`src/rtl/lane_pkg.sv`:
```
// Shared constants and encodings for the Hough lane-detection candidate queue path.
package lane_pkg;

    localparam int MSB_R_DEF   = 11;
    localparam int MSB_PHI_DEF = 7;
    localparam int DEPTH_DEF   = 8;
    localparam int MSB_OCC_DEF = 3;

    typedef enum logic {
        RUN   = 1'b0,
        FLUSH = 1'b1
    } state_e;

    // Requester index doubles as the bit position in the arbiter req/grant vectors.
    typedef enum logic [1:0] {
        REQ_A = 2'd0,
        REQ_B = 2'd1,
        REQ_P = 2'd2
    } req_e;

endpackage

```
`src/rtl/queue_sched_if.sv`:
```
// Producer, consumer and queue-port signals of the candidate-queue scheduler.
interface queue_sched_if
    import lane_pkg::*;
#(
    parameter int MSB_R   = MSB_R_DEF,
    parameter int MSB_PHI = MSB_PHI_DEF
);
    logic               a_valid;
    logic [MSB_R:0]     a_r;
    logic [MSB_PHI:0]   a_phi;
    logic               a_ready;
    logic               b_valid;
    logic [MSB_R:0]     b_r;
    logic [MSB_PHI:0]   b_phi;
    logic               b_ready;
    logic               out_valid;
    logic [MSB_R:0]     out_r;
    logic [MSB_PHI:0]   out_phi;
    logic               out_ready;
    logic               q_en;
    logic               q_rw;
    logic [MSB_R:0]     q_r_in;
    logic [MSB_PHI:0]   q_phi_in;
    logic [MSB_R:0]     q_r_out;
    logic [MSB_PHI:0]   q_phi_out;
    logic               q_empty;

    modport master (
        input  a_valid, a_r, a_phi, b_valid, b_r, b_phi, out_ready,
        input  q_r_out, q_phi_out, q_empty,
        output a_ready, b_ready, out_valid, out_r, out_phi,
        output q_en, q_rw, q_r_in, q_phi_in
    );

    modport slave (
        output a_valid, a_r, a_phi, b_valid, b_r, b_phi, out_ready,
        output q_r_out, q_phi_out, q_empty,
        input  a_ready, b_ready, out_valid, out_r, out_phi,
        input  q_en, q_rw, q_r_in, q_phi_in
    );

endinterface

```
`src/rtl/rr_arb3.sv`:
```
// Three-way round-robin arbiter; priority starts just after the last granted requester.
module rr_arb3
    import lane_pkg::*;
(
    input  logic       clk,
    input  logic       reset,
    input  logic       clear,
    input  logic [2:0] req,
    output logic [2:0] grant
);

    req_e rr_q;
    req_e rr_d;

    always_comb begin
        grant = '0;
        case (rr_q)
            REQ_P: begin
                if      (req[0]) grant[0] = 1'b1;
                else if (req[1]) grant[1] = 1'b1;
                else if (req[2]) grant[2] = 1'b1;
            end
            REQ_A: begin
                if      (req[1]) grant[1] = 1'b1;
                else if (req[2]) grant[2] = 1'b1;
                else if (req[0]) grant[0] = 1'b1;
            end
            default: begin
                if      (req[2]) grant[2] = 1'b1;
                else if (req[0]) grant[0] = 1'b1;
                else if (req[1]) grant[1] = 1'b1;
            end
        endcase
    end

    always_comb begin
        rr_d = rr_q;
        if (clear)         rr_d = REQ_P;
        else if (grant[0]) rr_d = REQ_A;
        else if (grant[1]) rr_d = REQ_B;
        else if (grant[2]) rr_d = REQ_P;
    end

    always_ff @(posedge clk) begin
        if (reset) rr_q <= REQ_P;
        else       rr_q <= rr_d;
    end

endmodule

```
`src/rtl/queue_sched.sv`:
```
// Shares the single push/pop port of the 8-deep (r, phi) queue between two
// producers and the lane selector, with occupancy tracking and frame flush.
module queue_sched
    import lane_pkg::*;
#(
    parameter int MSB_R   = MSB_R_DEF,
    parameter int MSB_PHI = MSB_PHI_DEF,
    parameter int DEPTH   = DEPTH_DEF,
    parameter int MSB_OCC = MSB_OCC_DEF
)(
    input  logic               clk,
    input  logic               reset,
    queue_sched_if.master      bus,
    input  logic               flush,
    output logic               flush_done,
    output logic [MSB_OCC:0]   occ,
    output logic               err
);

    localparam logic [MSB_OCC:0] OCC_FULL = (MSB_OCC + 1)'(DEPTH);

    state_e             state_q, state_d;
    logic [MSB_OCC:0]   occ_q, occ_d;
    logic               out_valid_q, out_valid_d;
    logic [MSB_R:0]     out_r_q, out_r_d;
    logic [MSB_PHI:0]   out_phi_q, out_phi_d;
    logic               err_q, err_d;

    logic [2:0] req;
    logic [2:0] grant;
    logic       occ_full, occ_empty;
    logic       push, pop, flush_pop;

    assign occ_full  = (occ_q == OCC_FULL);
    assign occ_empty = (occ_q == '0);

    // Requests are only raised in RUN and never during reset, which also keeps
    // the grant-derived readies and q_en low while reset is asserted.
    always_comb begin
        req = '0;
        if (!reset && state_q == RUN) begin
            req[REQ_A] = bus.a_valid & ~occ_full;
            req[REQ_B] = bus.b_valid & ~occ_full;
            req[REQ_P] = ~occ_empty & (~out_valid_q | bus.out_ready);
        end
    end

    rr_arb3 u_arb (
        .clk   (clk),
        .reset (reset),
        .clear (flush_done),
        .req   (req),
        .grant (grant)
    );

    always_comb begin
        state_d     = state_q;
        occ_d       = occ_q;
        out_valid_d = out_valid_q;
        out_r_d     = out_r_q;
        out_phi_d   = out_phi_q;
        err_d       = err_q | (bus.q_empty != occ_empty);

        flush_pop  = !reset && state_q == FLUSH && !occ_empty;
        flush_done = !reset && state_q == FLUSH && occ_empty;
        push       = grant[REQ_A] | grant[REQ_B];
        pop        = grant[REQ_P] | flush_pop;

        bus.a_ready  = grant[REQ_A];
        bus.b_ready  = grant[REQ_B];
        bus.q_en     = push | pop;
        bus.q_rw     = push;
        bus.q_r_in   = '0;
        bus.q_phi_in = '0;
        if (grant[REQ_A]) begin
            bus.q_r_in   = bus.a_r;
            bus.q_phi_in = bus.a_phi;
        end else if (grant[REQ_B]) begin
            bus.q_r_in   = bus.b_r;
            bus.q_phi_in = bus.b_phi;
        end

        if (push)     occ_d = occ_q + 1'b1;
        else if (pop) occ_d = occ_q - 1'b1;

        // A pop refills the output register even while the current entry is taken.
        if (grant[REQ_P]) begin
            out_valid_d = 1'b1;
            out_r_d     = bus.q_r_out;
            out_phi_d   = bus.q_phi_out;
        end else if (bus.out_ready) begin
            out_valid_d = 1'b0;
        end

        case (state_q)
            RUN: begin
                if (flush) begin
                    state_d     = FLUSH;
                    out_valid_d = 1'b0;
                end
            end
            default: begin
                out_valid_d = 1'b0;
                if (occ_empty) state_d = RUN;
            end
        endcase
    end

    always_ff @(posedge clk) begin
        if (reset) begin
            state_q     <= RUN;
            occ_q       <= '0;
            out_valid_q <= 1'b0;
            out_r_q     <= '0;
            out_phi_q   <= '0;
            err_q       <= 1'b0;
        end else begin
            state_q     <= state_d;
            occ_q       <= occ_d;
            out_valid_q <= out_valid_d;
            out_r_q     <= out_r_d;
            out_phi_q   <= out_phi_d;
            err_q       <= err_d;
        end
    end

    assign bus.out_valid = out_valid_q;
    assign bus.out_r     = out_r_q;
    assign bus.out_phi   = out_phi_q;
    assign occ           = occ_q;
    assign err           = err_q;

endmodule

```
`src/flat_wrapper.sv`:
```
// flat-port wrapper written by rule: the top's interface ports become plain ports
module queue_sched_flat import lane_pkg::*;
#(
    parameter int MSB_R   = MSB_R_DEF,
    parameter int MSB_PHI = MSB_PHI_DEF,
    parameter int DEPTH   = DEPTH_DEF,
    parameter int MSB_OCC = MSB_OCC_DEF
)
  (clk, reset, flush, flush_done, occ, err, bus_a_valid, bus_a_r, bus_a_phi, bus_b_valid, bus_b_r, bus_b_phi, bus_out_ready, bus_q_r_out, bus_q_phi_out, bus_q_empty, bus_a_ready, bus_b_ready, bus_out_valid, bus_out_r, bus_out_phi, bus_q_en, bus_q_rw, bus_q_r_in, bus_q_phi_in);
  queue_sched_if #(.MSB_R(MSB_R), .MSB_PHI(MSB_PHI)) bus_i ();
  input  logic clk;
  input  logic reset;
  input  logic flush;
  output logic flush_done;
  output logic [MSB_OCC:0] occ;
  output logic err;
  input wire logic [$bits(bus_i.a_valid)-1:0] bus_a_valid;
  input wire logic [$bits(bus_i.a_r)-1:0] bus_a_r;
  input wire logic [$bits(bus_i.a_phi)-1:0] bus_a_phi;
  input wire logic [$bits(bus_i.b_valid)-1:0] bus_b_valid;
  input wire logic [$bits(bus_i.b_r)-1:0] bus_b_r;
  input wire logic [$bits(bus_i.b_phi)-1:0] bus_b_phi;
  input wire logic [$bits(bus_i.out_ready)-1:0] bus_out_ready;
  input wire logic [$bits(bus_i.q_r_out)-1:0] bus_q_r_out;
  input wire logic [$bits(bus_i.q_phi_out)-1:0] bus_q_phi_out;
  input wire logic [$bits(bus_i.q_empty)-1:0] bus_q_empty;
  output wire logic [$bits(bus_i.a_ready)-1:0] bus_a_ready;
  output wire logic [$bits(bus_i.b_ready)-1:0] bus_b_ready;
  output wire logic [$bits(bus_i.out_valid)-1:0] bus_out_valid;
  output wire logic [$bits(bus_i.out_r)-1:0] bus_out_r;
  output wire logic [$bits(bus_i.out_phi)-1:0] bus_out_phi;
  output wire logic [$bits(bus_i.q_en)-1:0] bus_q_en;
  output wire logic [$bits(bus_i.q_rw)-1:0] bus_q_rw;
  output wire logic [$bits(bus_i.q_r_in)-1:0] bus_q_r_in;
  output wire logic [$bits(bus_i.q_phi_in)-1:0] bus_q_phi_in;
  assign bus_i.a_valid = bus_a_valid;
  assign bus_i.a_r = bus_a_r;
  assign bus_i.a_phi = bus_a_phi;
  assign bus_i.b_valid = bus_b_valid;
  assign bus_i.b_r = bus_b_r;
  assign bus_i.b_phi = bus_b_phi;
  assign bus_i.out_ready = bus_out_ready;
  assign bus_i.q_r_out = bus_q_r_out;
  assign bus_i.q_phi_out = bus_q_phi_out;
  assign bus_i.q_empty = bus_q_empty;
  assign bus_a_ready = bus_i.a_ready;
  assign bus_b_ready = bus_i.b_ready;
  assign bus_out_valid = bus_i.out_valid;
  assign bus_out_r = bus_i.out_r;
  assign bus_out_phi = bus_i.out_phi;
  assign bus_q_en = bus_i.q_en;
  assign bus_q_rw = bus_i.q_rw;
  assign bus_q_r_in = bus_i.q_r_in;
  assign bus_q_phi_in = bus_i.q_phi_in;
  queue_sched #(.MSB_R(MSB_R), .MSB_PHI(MSB_PHI), .DEPTH(DEPTH), .MSB_OCC(MSB_OCC)) u_core (.clk(clk), .reset(reset), .bus(bus_i), .flush(flush), .flush_done(flush_done), .occ(occ), .err(err));
endmodule
```
`config.mk`:
```
export PLATFORM = asap7
export DESIGN_NAME = queue_sched_flat
export DESIGN_NICKNAME = d
export VERILOG_FILES = /design/src/rtl/lane_pkg.sv /design/src/rtl/queue_sched_if.sv /design/src/rtl/rr_arb3.sv /design/src/rtl/queue_sched.sv /design/src/flat_wrapper.sv
export SDC_FILE = /design/constraint.sdc
export NUM_CORES = 1
export LEC_CHECK = 0
export BUFFER_PORTS_ARGS = -buffer_cell BUFx2_ASAP7_75t_R
export CORE_UTILIZATION = 45
export CORNER = BC
export DETAILED_ROUTE_END_ITERATION = 6
export PLACE_DENSITY = 0.88
export SETUP_SLACK_MARGIN = 20.0
export SLEW_MARGIN = 20
export SYNTH_ARGS = -nofsm -noshare
export SYNTH_HDL_FRONTEND = slang
export SYNTH_SLANG_ARGS = --single-unit
```
`constraint.sdc`:
```
# times in ps, capacitances in fF
create_clock -name clk -period 370 [get_ports clk]
set_input_delay 55.5 -clock clk [delete_from_list [all_inputs] [get_ports clk]]
set_output_delay 55.5 -clock clk [all_outputs]
set_load 0.5 [all_outputs]
```
Word-level counts from Yosys, hierarchy flattened
Index checks and enable logic that the tools add are counted.
{"block": "word_totals", "regBits": 29, "latch_bits": 0, "ram_bits": 0, "rom_bits": 0, "in_bits": 67, "out_inout_bits": 51, "word_cells": 65, "memories": 0}
{"block": "classes", "add_sub_neg": 2, "n_mul": 0, "n_div": 0, "n_lt_le_gt_ge": 0, "n_eq_ne": 3, "shift": 0, "mux": 25, "bitwise": 12, "n_reduce_logical": 15}
{"cell": "$mux W12", "n": 2}
{"cell": "$mux W8", "n": 2}
{"cell": "$mux W1", "n": 12}
{"cell": "$mux W2", "n": 5}
{"cell": "$mux W4", "n": 2}
{"cell": "$pmux W3 S2", "n": 1}
{"cell": "$reduce_bool A2 Y1", "n": 3}
{"cell": "$reduce_or A3 Y1", "n": 2}
{"cell": "$or A1 B1 Y1", "n": 5}
{"cell": "$add A4 B1 Y4 const B", "n": 1}
{"cell": "$eq A4 B4 Y1 const B", "n": 1}
{"cell": "$logic_and A1 B1 Y1", "n": 4}
{"cell": "$logic_not A4 Y1", "n": 1}
{"cell": "$not A1 Y1", "n": 4}
{"cell": "$sub A4 B1 Y4 const B", "n": 1}
{"cell": "$and A1 B1 Y1", "n": 3}
{"cell": "$mux W3", "n": 1}
{"cell": "$reduce_bool A3 Y1", "n": 1}
{"cell": "$eq A2 B2 Y1 const B", "n": 1}
{"cell": "$logic_not A1 Y1", "n": 2}
{"cell": "$logic_not A2 Y1", "n": 1}
{"cell": "$reduce_or A2 Y1", "n": 1}
{"cell": "$ne A1 B1 Y1", "n": 1}

Longest topological paths before layout
Gate-level depths: netlist of run 1.
{"block": "logic_depth", "depth_word": 11, "ltp_mapped": 13, "depth_no_buf": 10}

Cells and area by module
A second synthesis of run 1 with hierarchy kept.
{"block": "unflattened", "cells_unflattened": 194, "hier_area_um2": 23.649}
{"mod": "queue_sched", "n_inst": 1, "cells_each": 173, "area_per_inst_um2": 21.360, "seq_area_each_um2": 7.873}
{"mod": "rr_arb3", "n_inst": 1, "cells_each": 21, "area_per_inst_um2": 2.289, "seq_area_each_um2": 0.583}

Worst setup path after synthesis of run 1
Ideal clock, no wire load.
{"block": "synth_timing", "path_kind": "input to register", "startpoint": "in reset", "endpoint": "reg u_core.occ_q[2], in the netlist u_core.occ[2]", "setup_ps": 8.8, "arrival_time_ps": 275.4, "required_time_ps": 361.2, "path_slack_ps": 85.8, "stages": 13, "n_path_buf": 3, "path_cell_list": "BUFx4f > INVx3 > OA211x2 > BUFx3 > AND5x1 > AO211x2 > BUFx12f > INVx11 > FAx1 > INVx1 > AND3x1 > OA21x2 > OR3x2"}
{"block": "synth_via", "elab_chain_cells": 9, "elab_cells_between_ends": 19, "cone_classes": "mux: 12; bitwise: 2; reduce/logical: 5"}
{"element": "start: declaration", "line": "flat_wrapper.sv:12", "source": "input logic reset;"}
{"element": "$logic_not A1 Y1 *", "line": "queue_sched.sv:41", "source": "if (!reset && state_q == RUN) begin"}
{"element": "$logic_and A1 B1 Y1 *", "line": "queue_sched.sv:41"}
{"element": "$mux W3 *", "line": "queue_sched.sv:41"}
{"element": "$mux W1 (on tied branches)"}
{"element": "$mux W1 (on tied branches)", "line": "rr_arb3.sv:25, rr_arb3.sv:30"}
{"element": "$mux W1 or $mux W2 (tied branches)", "line": "rr_arb3.sv:24, rr_arb3.sv:29"}
{"element": "$pmux W3 S2 *", "line": "rr_arb3.sv:17", "source": "case (rr_q)"}
{"element": "$or A1 B1 Y1 *", "line": "queue_sched.sv:66", "source": "push = grant[REQ_A] | grant[REQ_B];"}
{"element": "net bus_q_rw", "line": "flat_wrapper.sv:33", "source": "output wire logic [$bits(bus_i.q_rw)-1:0] bus_q_rw;"}
{"element": "$mux W4 or $reduce_bool A2 Y1 (tied branches)"}
{"element": "end signal: assignment", "line": "queue_sched.sv:112", "source": "occ_q <= '0;"}
{"element": "end signal: assignment", "line": "queue_sched.sv:119", "source": "occ_q <= occ_d;"}
{"element": "end: declaration", "line": "queue_sched.sv:23", "source": "logic [MSB_OCC:0] occ_q, occ_d;"}
Mark *: on every way through the listed nets, which the timed path passes. The rest lies on a longest branch.
A chain may end at the register's enable or synchronous reset.

Worst setup path in the final report of run 1
{"block": "layout_timing", "startpoint": "reg u_core.occ_q[2], in the netlist u_core.occ[2]", "endpoint": "out bus_q_r_in[6]"}
{"block": "layout_via", "elab_chain_cells": 10, "elab_cells_between_ends": 18, "cone_classes": "eq/ne: 1; mux: 11; bitwise: 5; reduce/logical: 1"}
{"element": "$eq A4 B4 Y1", "line": "queue_sched.sv:34", "source": "assign occ_full = (occ_q == OCC_FULL);"}
{"element": "$not A1 Y1", "line": "queue_sched.sv:42, queue_sched.sv:43"}
{"element": "$and A1 B1 Y1", "line": "queue_sched.sv:43", "source": "req[REQ_B] = bus.b_valid & ~occ_full;"}
{"element": "$mux W3 *", "line": "queue_sched.sv:41"}
{"element": "$mux W1", "line": "rr_arb3.sv:20, rr_arb3.sv:24, rr_arb3.sv:31"}
{"element": "$mux W1", "line": "rr_arb3.sv:30", "source": "else if (req[0]) grant[0] = 1'b1;"}
{"element": "$mux W2", "line": "rr_arb3.sv:29", "source": "if (req[2]) grant[2] = 1'b1;"}
{"element": "$pmux W3 S2 *", "line": "rr_arb3.sv:17"}
{"element": "$mux W12", "line": "queue_sched.sv:78", "source": "end else if (grant[REQ_B]) begin"}
{"element": "$mux W12 *", "line": "queue_sched.sv:75", "source": "if (grant[REQ_A]) begin"}
{"element": "end: declaration", "line": "flat_wrapper.sv:34", "source": "output wire logic [$bits(bus_i.q_r_in)-1:0] bus_q_r_in;"}
Every way passes the cells marked *; elsewhere a longest branch is shown, timed or not.

==> results of run 1 <==
==> metrics by stage <==
stage | worst slack (ps) | cell area (sq um) | utilization [%] | std cells | hold WS, ps
floorplan | 85.8 | 23.9 | - | 193 | 45.4
global placement | 64.5 | 32.6 | 64.2 | 348 | 46.5
detailed placement | 61.5 | 32.6 | 64.2 | 348 | 46.4
CTS | 53.3 | 33.2 | 65.3 | 355 | 31.7
global route | 44.3 | 33.2 | 65.3 | 355 | 31.0
finish | 52.8 | 33.2 | 65.3 | 355 | 32.6
==> synth_stat cells (2+ instances only) <==
master | number | share of area (%)
AND5x1 | 2 | 0.97
AND3x1 | 5 | 1.8
NAND2x1 | 22 | 8.0
NOR2x1 | 4 | 1.5
OA21x2 | 7 | 3.0
AND2x2 | 5 | 1.8
INVx1 | 33 | 6.0
BUFx6f | 2 | 1.2
OA211x2 | 24 | 12
DFFHQNx1 | 29 | 35
OAI21x1 | 2 | 0.97
OR3x4 | 2 | 1.1
AO21x1 | 5 | 1.8
BUFx2 | 12 | 3.7
AO32x1 | 21 | 10
==> metal layers <==
layer / global-route usage [%] / vias up
M2: 17.4 / 1063
M1: - / 895
M7: 0 / -
M3: 14.3 / 213
M5: 3.38 / 0
M4: 8.11 / 39
M6: 0 / 0
==> registers in the layout, summed over array words and instances, names as in the netlist <==
name,cells
u_core.state_q,1
u_core.u_arb.rr_q,2
u_core.bus.out_r,12
u_core.bus.out_valid,1
u_core.occ,4
u_core.bus.out_phi,8
u_core.err,1
==> cell type report <==
| class | instances | area (sq um) | share of cell area [%] |
|---|---|---|---|
| timing repair buffer | 120 | 8.79 | 26.5 |
| sequential | 29 | 8.46 | 25.5 |
| clock buffer | 7 | 0.554 | 1.67 |
| tap | 52 | 1.52 | 4.57 |
| multi-input combinational | 112 | 12.1 | 36.6 |
| inverter | 35 | 1.71 | 5.14 |
==> critical path: stages (launching register included) <==
cell and delay [ps]:
DFFHQNx1 56, AND4x2 28, OR4x2 37, AND5x1 24
OR2x2 32, AO32x1 30, BUFx2 14
==> worst paths after layout <==
kind | slack (ps) | from | to
worst max-delay path | 53 | u_core.occ[2] | bus_q_r_in[6]
worst min-delay path | 33 | flush | u_core.bus.out_valid
worst max register to register | 86 | u_core.occ[2] | u_core.occ[2]
worst min register to register | 46 | u_core.err | u_core.err
==> logic make-up (layout without fill, tap and decap cells) <==
kind of cell	count (synthesis)	in the layout	share of synthesized area [%]
xor+xnor	1	1	0.670
simple gates	48	48	19.1
buf+inv	52	162	13.9
flops	29	29	35.3
compound gates	62	62	30.1
fa+ha+maj	1	1	0.853
==> cell usage in the layout (no fill, tap or decap) <==
master / count
BUFx2: 123
BUFx3: 3
OAI21x1: 2
NOR2x1: 4
AO211x2: 1
OA211x2: 24
OR3x4: 2
AO21x1: 5
NAND2x1: 22
INVx3: 1
NAND3x1: 1
OA21x2: 7
AND4x2: 1
BUFx4f: 1
AO32x1: 21
AND5x1: 2
OR3x1: 1
AOI21x1: 1
AND2x2: 5
XOR2x2: 1
OR4x2: 1
OR4x1: 1
DFFHQNx1: 29
AND3x1: 5
OR3x2: 1
OR2x2: 1
INVx11: 1
NAND2x2: 1
FAx1: 1
AO31x2: 1
INVx1: 33
==> power by group <==
group | internal, mW | switching [mW] | total [mW]
registers | 0.181 | 0.0300 | 0.211
logic | 0.156 | 0.128 | 0.283
clock network | 0.0281 | 0.0391 | 0.0672
total | 0.365 | 0.197 | 0.561
==> results.md, run 1 <==
* Drt total wl at 602 um
* Clock Tree Root: BUFx2
* Reported max-cap violation count at 0
* Routed wl M3 at 233 um
* Clock Skews at 2.37 ps
* Remaining antenna violation count at 0
* Sink Count at 29
* VDD IR max at 0.00299 V
* WL M2 at 201 um
* Final net count at 371
* DR top layer: M5
* Cell area power density at 16,900 mW/mm^2
* DP HPWL at 489 um
* Post-synthesis cell type count at 33
* # DRC at 0
* R2R depth at 10
* Max Freq at 3.15 GHz
* Post-synth net total at 261
* DIE WIDTH at 9.29 um
* Postcts setup bufs at 0
* Final hold violation count at 0
* CP endpoint kind: primary output
* CTS tree: built
* Ys async rst share at 0%
* Row Count at 26
* Final min period at 317 ps
* Share of layout cells above drive strength 1 at 57.8%
* Final Cycle Share at 85.7%
* CTS-repair resized insts at 0
* Crit path DAT at 262 ps
* Final setup fails at 0
* Relative slew slack at 67.9%
* H-Tree Depth at 2
* Full die area at 86.4 sq um
* Worst-Margin Slew at 103 ps
* Routability Congestion at 0.597
* Setup_tns at 0 ps
* Clk Latency, worst-skew pair at 36 ps
* Worst hold path stage count at 3
* Worst Path Required at 315 ps
* Number of buffers created by CTS at 5
* Largest net degree at the start of global routing at 29
* GRT Util Overall at 8.66%
* Number of global-route vias before repair at 2,210
* DRT iter0 DRCs at 45
* Mapped Cells at 193
* Initial core utilization at 47.1%
* Final slew viol count at 0
* # diodes at 0
* Commonest register cell after synthesis: DFFHQNx1
* Vert. Die Dim at 9.29 um
* Status: finished clean
* Fill cells at 283
* First-pass GRT wire length at 974 um
* Global route overflow at 0
* Crit path max fanout at 21
* Vias per cell at 6.23
* Core area at 50.8 sq um
* DR pass1 iterations at 4
* Cell area after synthesis at 23.9 sq um
* RSZ-0062 raised after global routing: no
* Critical path type: register to primary output
* Number of buffers added on ports at 117
* Avg Cell Area, Syn at 0.124 sq um
* #FFs+latches synth at 29
* Startpoint types: register
* Via count at 2,210
* Clock transition at the registers of the reported paths at 19 ps
* M4 WL at 136 um
* Total power at 561 uW
* Static leakage at 20.2 nW
* # IOs at 118
* CTS Hold Bufs at 0
* Worst min-delay path category: input port to register
* Max clock buf depth at 2
* Post-DR wirelength/cell at 1.70 um
* Sequential area share after synthesis at 35.3%
* Ys Warns at 1
* Area Growth Syn to Fin at 38.6%
No activity file was read; power rests on OpenSTA's default activity.
==> inputs of run 2 (changes only) <==
Settings changed: CELL_PAD_IN_SITES_DETAIL_PLACEMENT set to 0, CELL_PAD_IN_SITES_GLOBAL_PLACEMENT set to 2, CORE_UTILIZATION 45 to 25.
==> run 2 against run 1 <==
Net effect: critical path type unchanged; hold slack lost 1.4 ps; via count shrank 1.0%; sequential power about the same; combinational power is essentially flat; flip-flop and latch count unchanged; largest power group unchanged; sequential share of layout area is 0.49 points lower; clock-buffer cell count unchanged.
==> results.md, run 2 (synthesis results as in run 1) <==
* Status: finished clean (unchanged)
* Hold slack at 31.2 ps (was 32.6 ps)
* Final worst slack at 47.4 ps (was 52.8 ps)
* Vert. Die Dim at 11.8 um (was 9.29 um)
* CTS tree: built (unchanged)
* Clock transition at the registers of the reported paths at 22 ps (was 19 ps)
* Clk Latency, worst-skew pair at 37 ps (was 36 ps)
* CP endpoint kind: primary output (unchanged)
* Crit path max fanout at 21 (unchanged)
* Initial core utilization at 26.1% (was 47.1%)
* DP HPWL at 488 um (was 489 um)
* Drt total wl at 607 um (was 602 um)
* # diodes at 0 (unchanged)
* Final setup fails at 0 (unchanged)
* Routability Congestion at 0.582 (was 0.597)
* Max clock buf depth at 2 (unchanged)
* Cell total after placement at 366 (was 348)
* Final min period at 323 ps (was 317 ps)
* CTS Hold Bufs at 0 (unchanged)
* Slowest-stage cell, CP: DFFHQNx1 (unchanged)
* R2R Path End: u_core.occ[2] (unchanged)
* Critical path type: register to primary output (unchanged)
* CTS-repair resized insts at 0 (unchanged)
* Critical register-to-register path startpoint: u_core.occ[2] (unchanged)
* Worst Path Required at 315 ps (about the same)
* Number of global-route vias before repair at 2,127 (was 2,210)
* Final Util at 36.8% (was 65.3%)
* Max stage delay on crit path at 57 ps (was 56 ps)
* Global route overflow at 0 (unchanged)
* DR pass1 iterations at 4 (unchanged)
* Buf/Inv on CP at 1 (unchanged)
* Clock Tree Root: BUFx2 (unchanged)
* Number of buffers added on ports at 117 (unchanged)
* Largest net degree at the start of global routing at 29 (unchanged)
* # IOs at 118 (unchanged)
* Critical path cell sequence: NAND3x1 > OA211x2 > AND5x1 > OR2x2 > AO32x1 > BUFx2 (was AND4x2 > OR4x2 > AND5x1 > OR2x2 > AO32x1 > BUFx2)
* Static leakage at 20.4 nW (was 20.2 nW)
* GRT Util Overall at 5.26% (was 8.66%)
* # DRC at 0 (unchanged)
* Setup_tns at 0 ps (unchanged)
* Total power at 567 uW (was 561 uW)
* Setup crit start: u_core.occ[2] (unchanged)
* Full die area at 139 sq um (was 86.4 sq um)
* First-pass GRT wire length at 946 um (was 974 um)
* Final hold violation count at 0 (unchanged)
* Number of cells on the critical path at 6 (unchanged)
* Most common cell after layout, fill and taps aside: BUFx2 (unchanged)
* Vias per cell at 5.85 (was 6.23)
* Dpl ws at 48.0 ps (was 61.5 ps)
* Worst min-delay path category: input port to register (unchanged)
* Startpoint types: register (unchanged)
* Post-DP Area at 33.2 sq um (was 32.6 sq um)
* Post-DR wirelength/cell at 1.62 um (was 1.70 um)
* Via count at 2,187 (was 2,210)
* VDD IR max at 0.00346 V (was 0.00299 V)
* H-Tree Depth at 2 (unchanged)
* Row Count at 35 (was 26)
* Clock Skews at 3.37 ps (was 2.37 ps)
* Core area at 91.9 sq um (was 50.8 sq um)
* Cell area power density at 16,800 mW/mm^2 (was 16,900 mW/mm^2)
* Reported max-cap violation count at 0 (unchanged)
* DIE WIDTH at 11.8 um (was 9.29 um)
* Final slew viol count at 0 (unchanged)
* Worst-Margin Slew at 126 ps (was 103 ps)
* Area Growth Syn to Fin at 41.3% (was 38.6%)
* Relative slew slack at 60.6% (was 67.9%)
* Share of layout cells above drive strength 1 at 57.9% (was 57.8%)
* Postcts setup bufs at 0 (unchanged)
* Sink Count at 29 (unchanged)
* Final net count at 371 (unchanged)
* CP Capture Point: bus_q_phi_in[7] (was bus_q_r_in[6])
* Max FFs per register at 12 (unchanged)
* Max Freq at 3.10 GHz (was 3.15 GHz)
* Number of buffers created by CTS at 5 (unchanged)
* Final Instance Count excl. Fillers at 374 (was 355)
* Most frequent cells in the layout: BUFx2, INVx1, DFFHQNx1 (unchanged)
* Crit path DAT at 267 ps (was 262 ps)
* RSZ-0062 raised after global routing: no (unchanged)
* Final Cycle Share at 87.2% (was 85.7%)
* DRT iter0 DRCs at 44 (was 45)
* Final Cell Area at 33.8 sq um (was 33.2 sq um)
* Remaining antenna violation count at 0 (unchanged)
* Reg2Reg Setup Slack at 80 ps (was 86 ps)
* R2R depth at 10 (unchanged)
* Fill cells at 434 (was 283)
* Critical path's top delay family: simple AND/OR/NAND/NOR gates (unchanged)
run 2: cell count changes in the layout (fill, tap and decap cells not counted), sizes merged:
cell,change
INV,+1
run 2: how the worst min path moves through the flow:
stage | to | cells after the start | slack, ps | startpoint
CTS | u_core.bus.out_valid | 3 | 31 | flush
global placement | u_core.err | 2 | 47 | u_core.err
detailed placement | u_core.err | 2 | 47 | u_core.err
finish | u_core.bus.out_valid | 3 | 31 | flush
global route | u_core.state_q | 2 | 29 | flush
floorplan | u_core.err | 2 | 45 | u_core.err
run 2: power breakdown:
| part | total (mW) | leakage (nW) | internal, mW | switching, mW |
|---|---|---|---|---|
| combinational | 0.285 | 15.3 | 0.158 | 0.127 |
| clock | 0.0722 | 0.397 | 0.0295 | 0.0427 |
| sequential | 0.210 | 4.69 | 0.180 | 0.0298 |
run 2: final cells by class:
| cell class | count | area (sq um) | area share (%) |
|---|---|---|---|
| Clock buffer | 7 | 0.554 | 1.64 |
| Clock inverter | 1 | 0.0729 | 0.216 |
| Inverter | 35 | 1.71 | 5.04 |
| Multi-Input combinational cell | 112 | 12.1 | 35.9 |
| Sequential cell | 29 | 8.46 | 25.0 |
| Tap cell | 70 | 2.04 | 6.03 |
| Timing Repair Buffer | 120 | 8.85 | 26.2 |
run 2: layer usage:
metal	wire length, um	global-route usage, %	vias to the layer above
M1	-	-	896
M2	216	10.6	1070
M3	213	7.66	191
M4	157	6.45	30
M5	19	1.81	0
M6	0	0	0
M7	0	0	-
run 2: worst min-delay path, cell delays in order:
cell and delay [ps]:
BUFx2 11, OR4x1 11, INVx1 5
==> inputs of run 3 (changes only) <==
Settings changed: RECOVER_POWER set to 25.
==> run 3 against run 2 <==
Net effect: global-route usage is the same; sequential power is essentially flat; hold slack gained 0.21 ps; power shrank 0.19%; register-to-register slack is essentially flat; non-clock buffer count is the same; critical path type unchanged.
==> results.md, run 3 (synthesis results as in run 1) <==
* RSZ-0062 raised after global routing: no (unchanged)
* Max Freq at 3.09 GHz (was 3.10 GHz)
* Final Cell Area at 33.8 sq um (about the same)
* DR pass1 iterations at 4 (unchanged)
* Worst Path Required at 315 ps (about the same)
* # diodes at 0 (unchanged)
* Crit path DAT at 268 ps (was 267 ps)
* Vias per cell at 5.88 (was 5.85)
* Share of layout cells above drive strength 1 at 57.6% (was 57.9%)
* CTS tree: built (unchanged)
* Hold slack at 31.4 ps (was 31.2 ps)
* Initial core utilization at 26.1% (unchanged)
* Via count at 2,198 (was 2,187)
* GR M2 Demand/Resource at 10.6% (unchanged)
* M3 global-route usage at 7.66% (unchanged)
* Drt total wl at 608 um (was 607 um)
* M4 usage at 6.45% (unchanged)
* Critical path type: register to primary output (unchanged)
* Sink Count at 29 (unchanged)
* Clk Latency, worst-skew pair at 37 ps (about the same)
* Worst-Margin Slew at 126 ps (about the same)
* Status: finished clean (unchanged)
* Number of global-route vias before repair at 2,127 (unchanged)
* # IOs at 118 (unchanged)
* Final Cycle Share at 87.5% (was 87.2%)
* # DRC at 0 (unchanged)
* Vert. Die Dim at 11.8 um (unchanged)
* Most common cell after layout, fill and taps aside: BUFx2 (unchanged)
* CP endpoint kind: primary output (unchanged)
* Static leakage at 20.3 nW (was 20.4 nW)
* Max FFs per register at 12 (unchanged)
* Clock Skews at 3.19 ps (was 3.37 ps)
* Cell area power density at 16,800 mW/mm^2 (about the same)
* GR peak layer: M2 (unchanged)
* Number of buffers created by CTS at 5 (unchanged)
* CTS-repair resized insts at 0 (unchanged)
* Total power at 566 uW (was 567 uW)
* Max clock buf depth at 2 (unchanged)
* Postcts setup bufs at 0 (unchanged)
* H-Tree Depth at 2 (unchanged)
* Final Util at 36.8% (about the same)
* DRT iter0 DRCs at 42 (was 44)
* Post-DR wirelength/cell at 1.63 um (was 1.62 um)
* Final slew viol count at 0 (unchanged)
* Area Growth Syn to Fin at 41.2% (was 41.3%)
* Row Count at 35 (unchanged)
* Largest net degree at the start of global routing at 29 (unchanged)
* VDD IR max at 0.00346 V (about the same)
* Fill cells at 435 (was 434)
* Core area at 91.9 sq um (unchanged)
* Startpoint types: register (unchanged)
* Most frequent cells in the layout: BUFx2, INVx1, DFFHQNx1 (unchanged)
* Clock Tree Root: BUFx2 (unchanged)
* Full die area at 139 sq um (unchanged)
* DP HPWL at 488 um (unchanged)
* Crit path max fanout at 21 (unchanged)
* CTS Hold Bufs at 0 (unchanged)
* Final net count at 371 (unchanged)
* Setup_tns at 0 ps (unchanged)
* Final setup fails at 0 (unchanged)
* Reported max-cap violation count at 0 (unchanged)
* Clock transition at the registers of the reported paths at 22 ps (about the same)
* Global route overflow at 0 (unchanged)
* First-pass GRT wire length at 946 um (unchanged)
* Final hold violation count at 0 (unchanged)
* Post-DP Area at 33.2 sq um (unchanged)
* DIE WIDTH at 11.8 um (unchanged)
* Number of buffers added on ports at 117 (unchanged)
* GRT Util Overall at 5.26% (unchanged)
* Routability Congestion at 0.582 (unchanged)
* Final min period at 324 ps (was 323 ps)
* Remaining antenna violation count at 0 (unchanged)
* Worst min-delay path category: input port to register (unchanged)
* Relative slew slack at 60.6% (about the same)
## run 3: changes by cell type in the layout (fill, tap and decap cells not counted)
cell    before  now
AND4x1       0    1
AND4x2       1    0
## run 3: critical path: stages (launching register included)
cell      delay [ps]
DFFHQNx1          57
AND4x1            30
OR4x2             39
AND5x1            24
OR2x2             32
AO32x1            30
BUFx2             14
## run 3: layer usage
metal | up-vias | routed length, um
M6 | 0 | 0
M4 | 30 | 156
M2 | 1082 | 217
M1 | 896 | -
M5 | 0 | 19
M7 | - | 0
M3 | 190 | 215
## run 3: final timing paths
kind | from | to | slack [ps] | depth (start not counted)
max | u_core.occ[2] | bus_q_phi_in[7] | 46 | 6
min | flush | u_core.bus.out_valid | 31 | 3
max reg2reg | u_core.occ[2] | u_core.occ[2] | 80 | 10
min reg2reg | u_core.err | u_core.err | 48 | 2
## run 3: cell type report
cell class	count	area, sq um	share of cell area (%)
tap	70	2.04	6.04
clock buffer	7	0.554	1.64
clock inverter	1	0.0729	0.216
timing repair buffer	120	8.85	26.2
sequential	29	8.46	25.0
inverter	35	1.71	5.05
multi-input combinational	112	12.1	35.9
## run 3: per-stage QoR
step	setup WS (ps)	cells
floorplan	85.8	193
global placement	50.4	366
detailed placement	48.0	366
CTS	48.7	374
global route	36.6	374
finish	46.3	374
## run 3: where the power goes
group | leakage (nW) | switching, mW | internal, mW
combinational | 15.2 | 0.127 | 0.157
sequential | 4.69 | 0.0298 | 0.181
clock | 0.397 | 0.0427 | 0.0295
total | 20.3 | 0.200 | 0.367
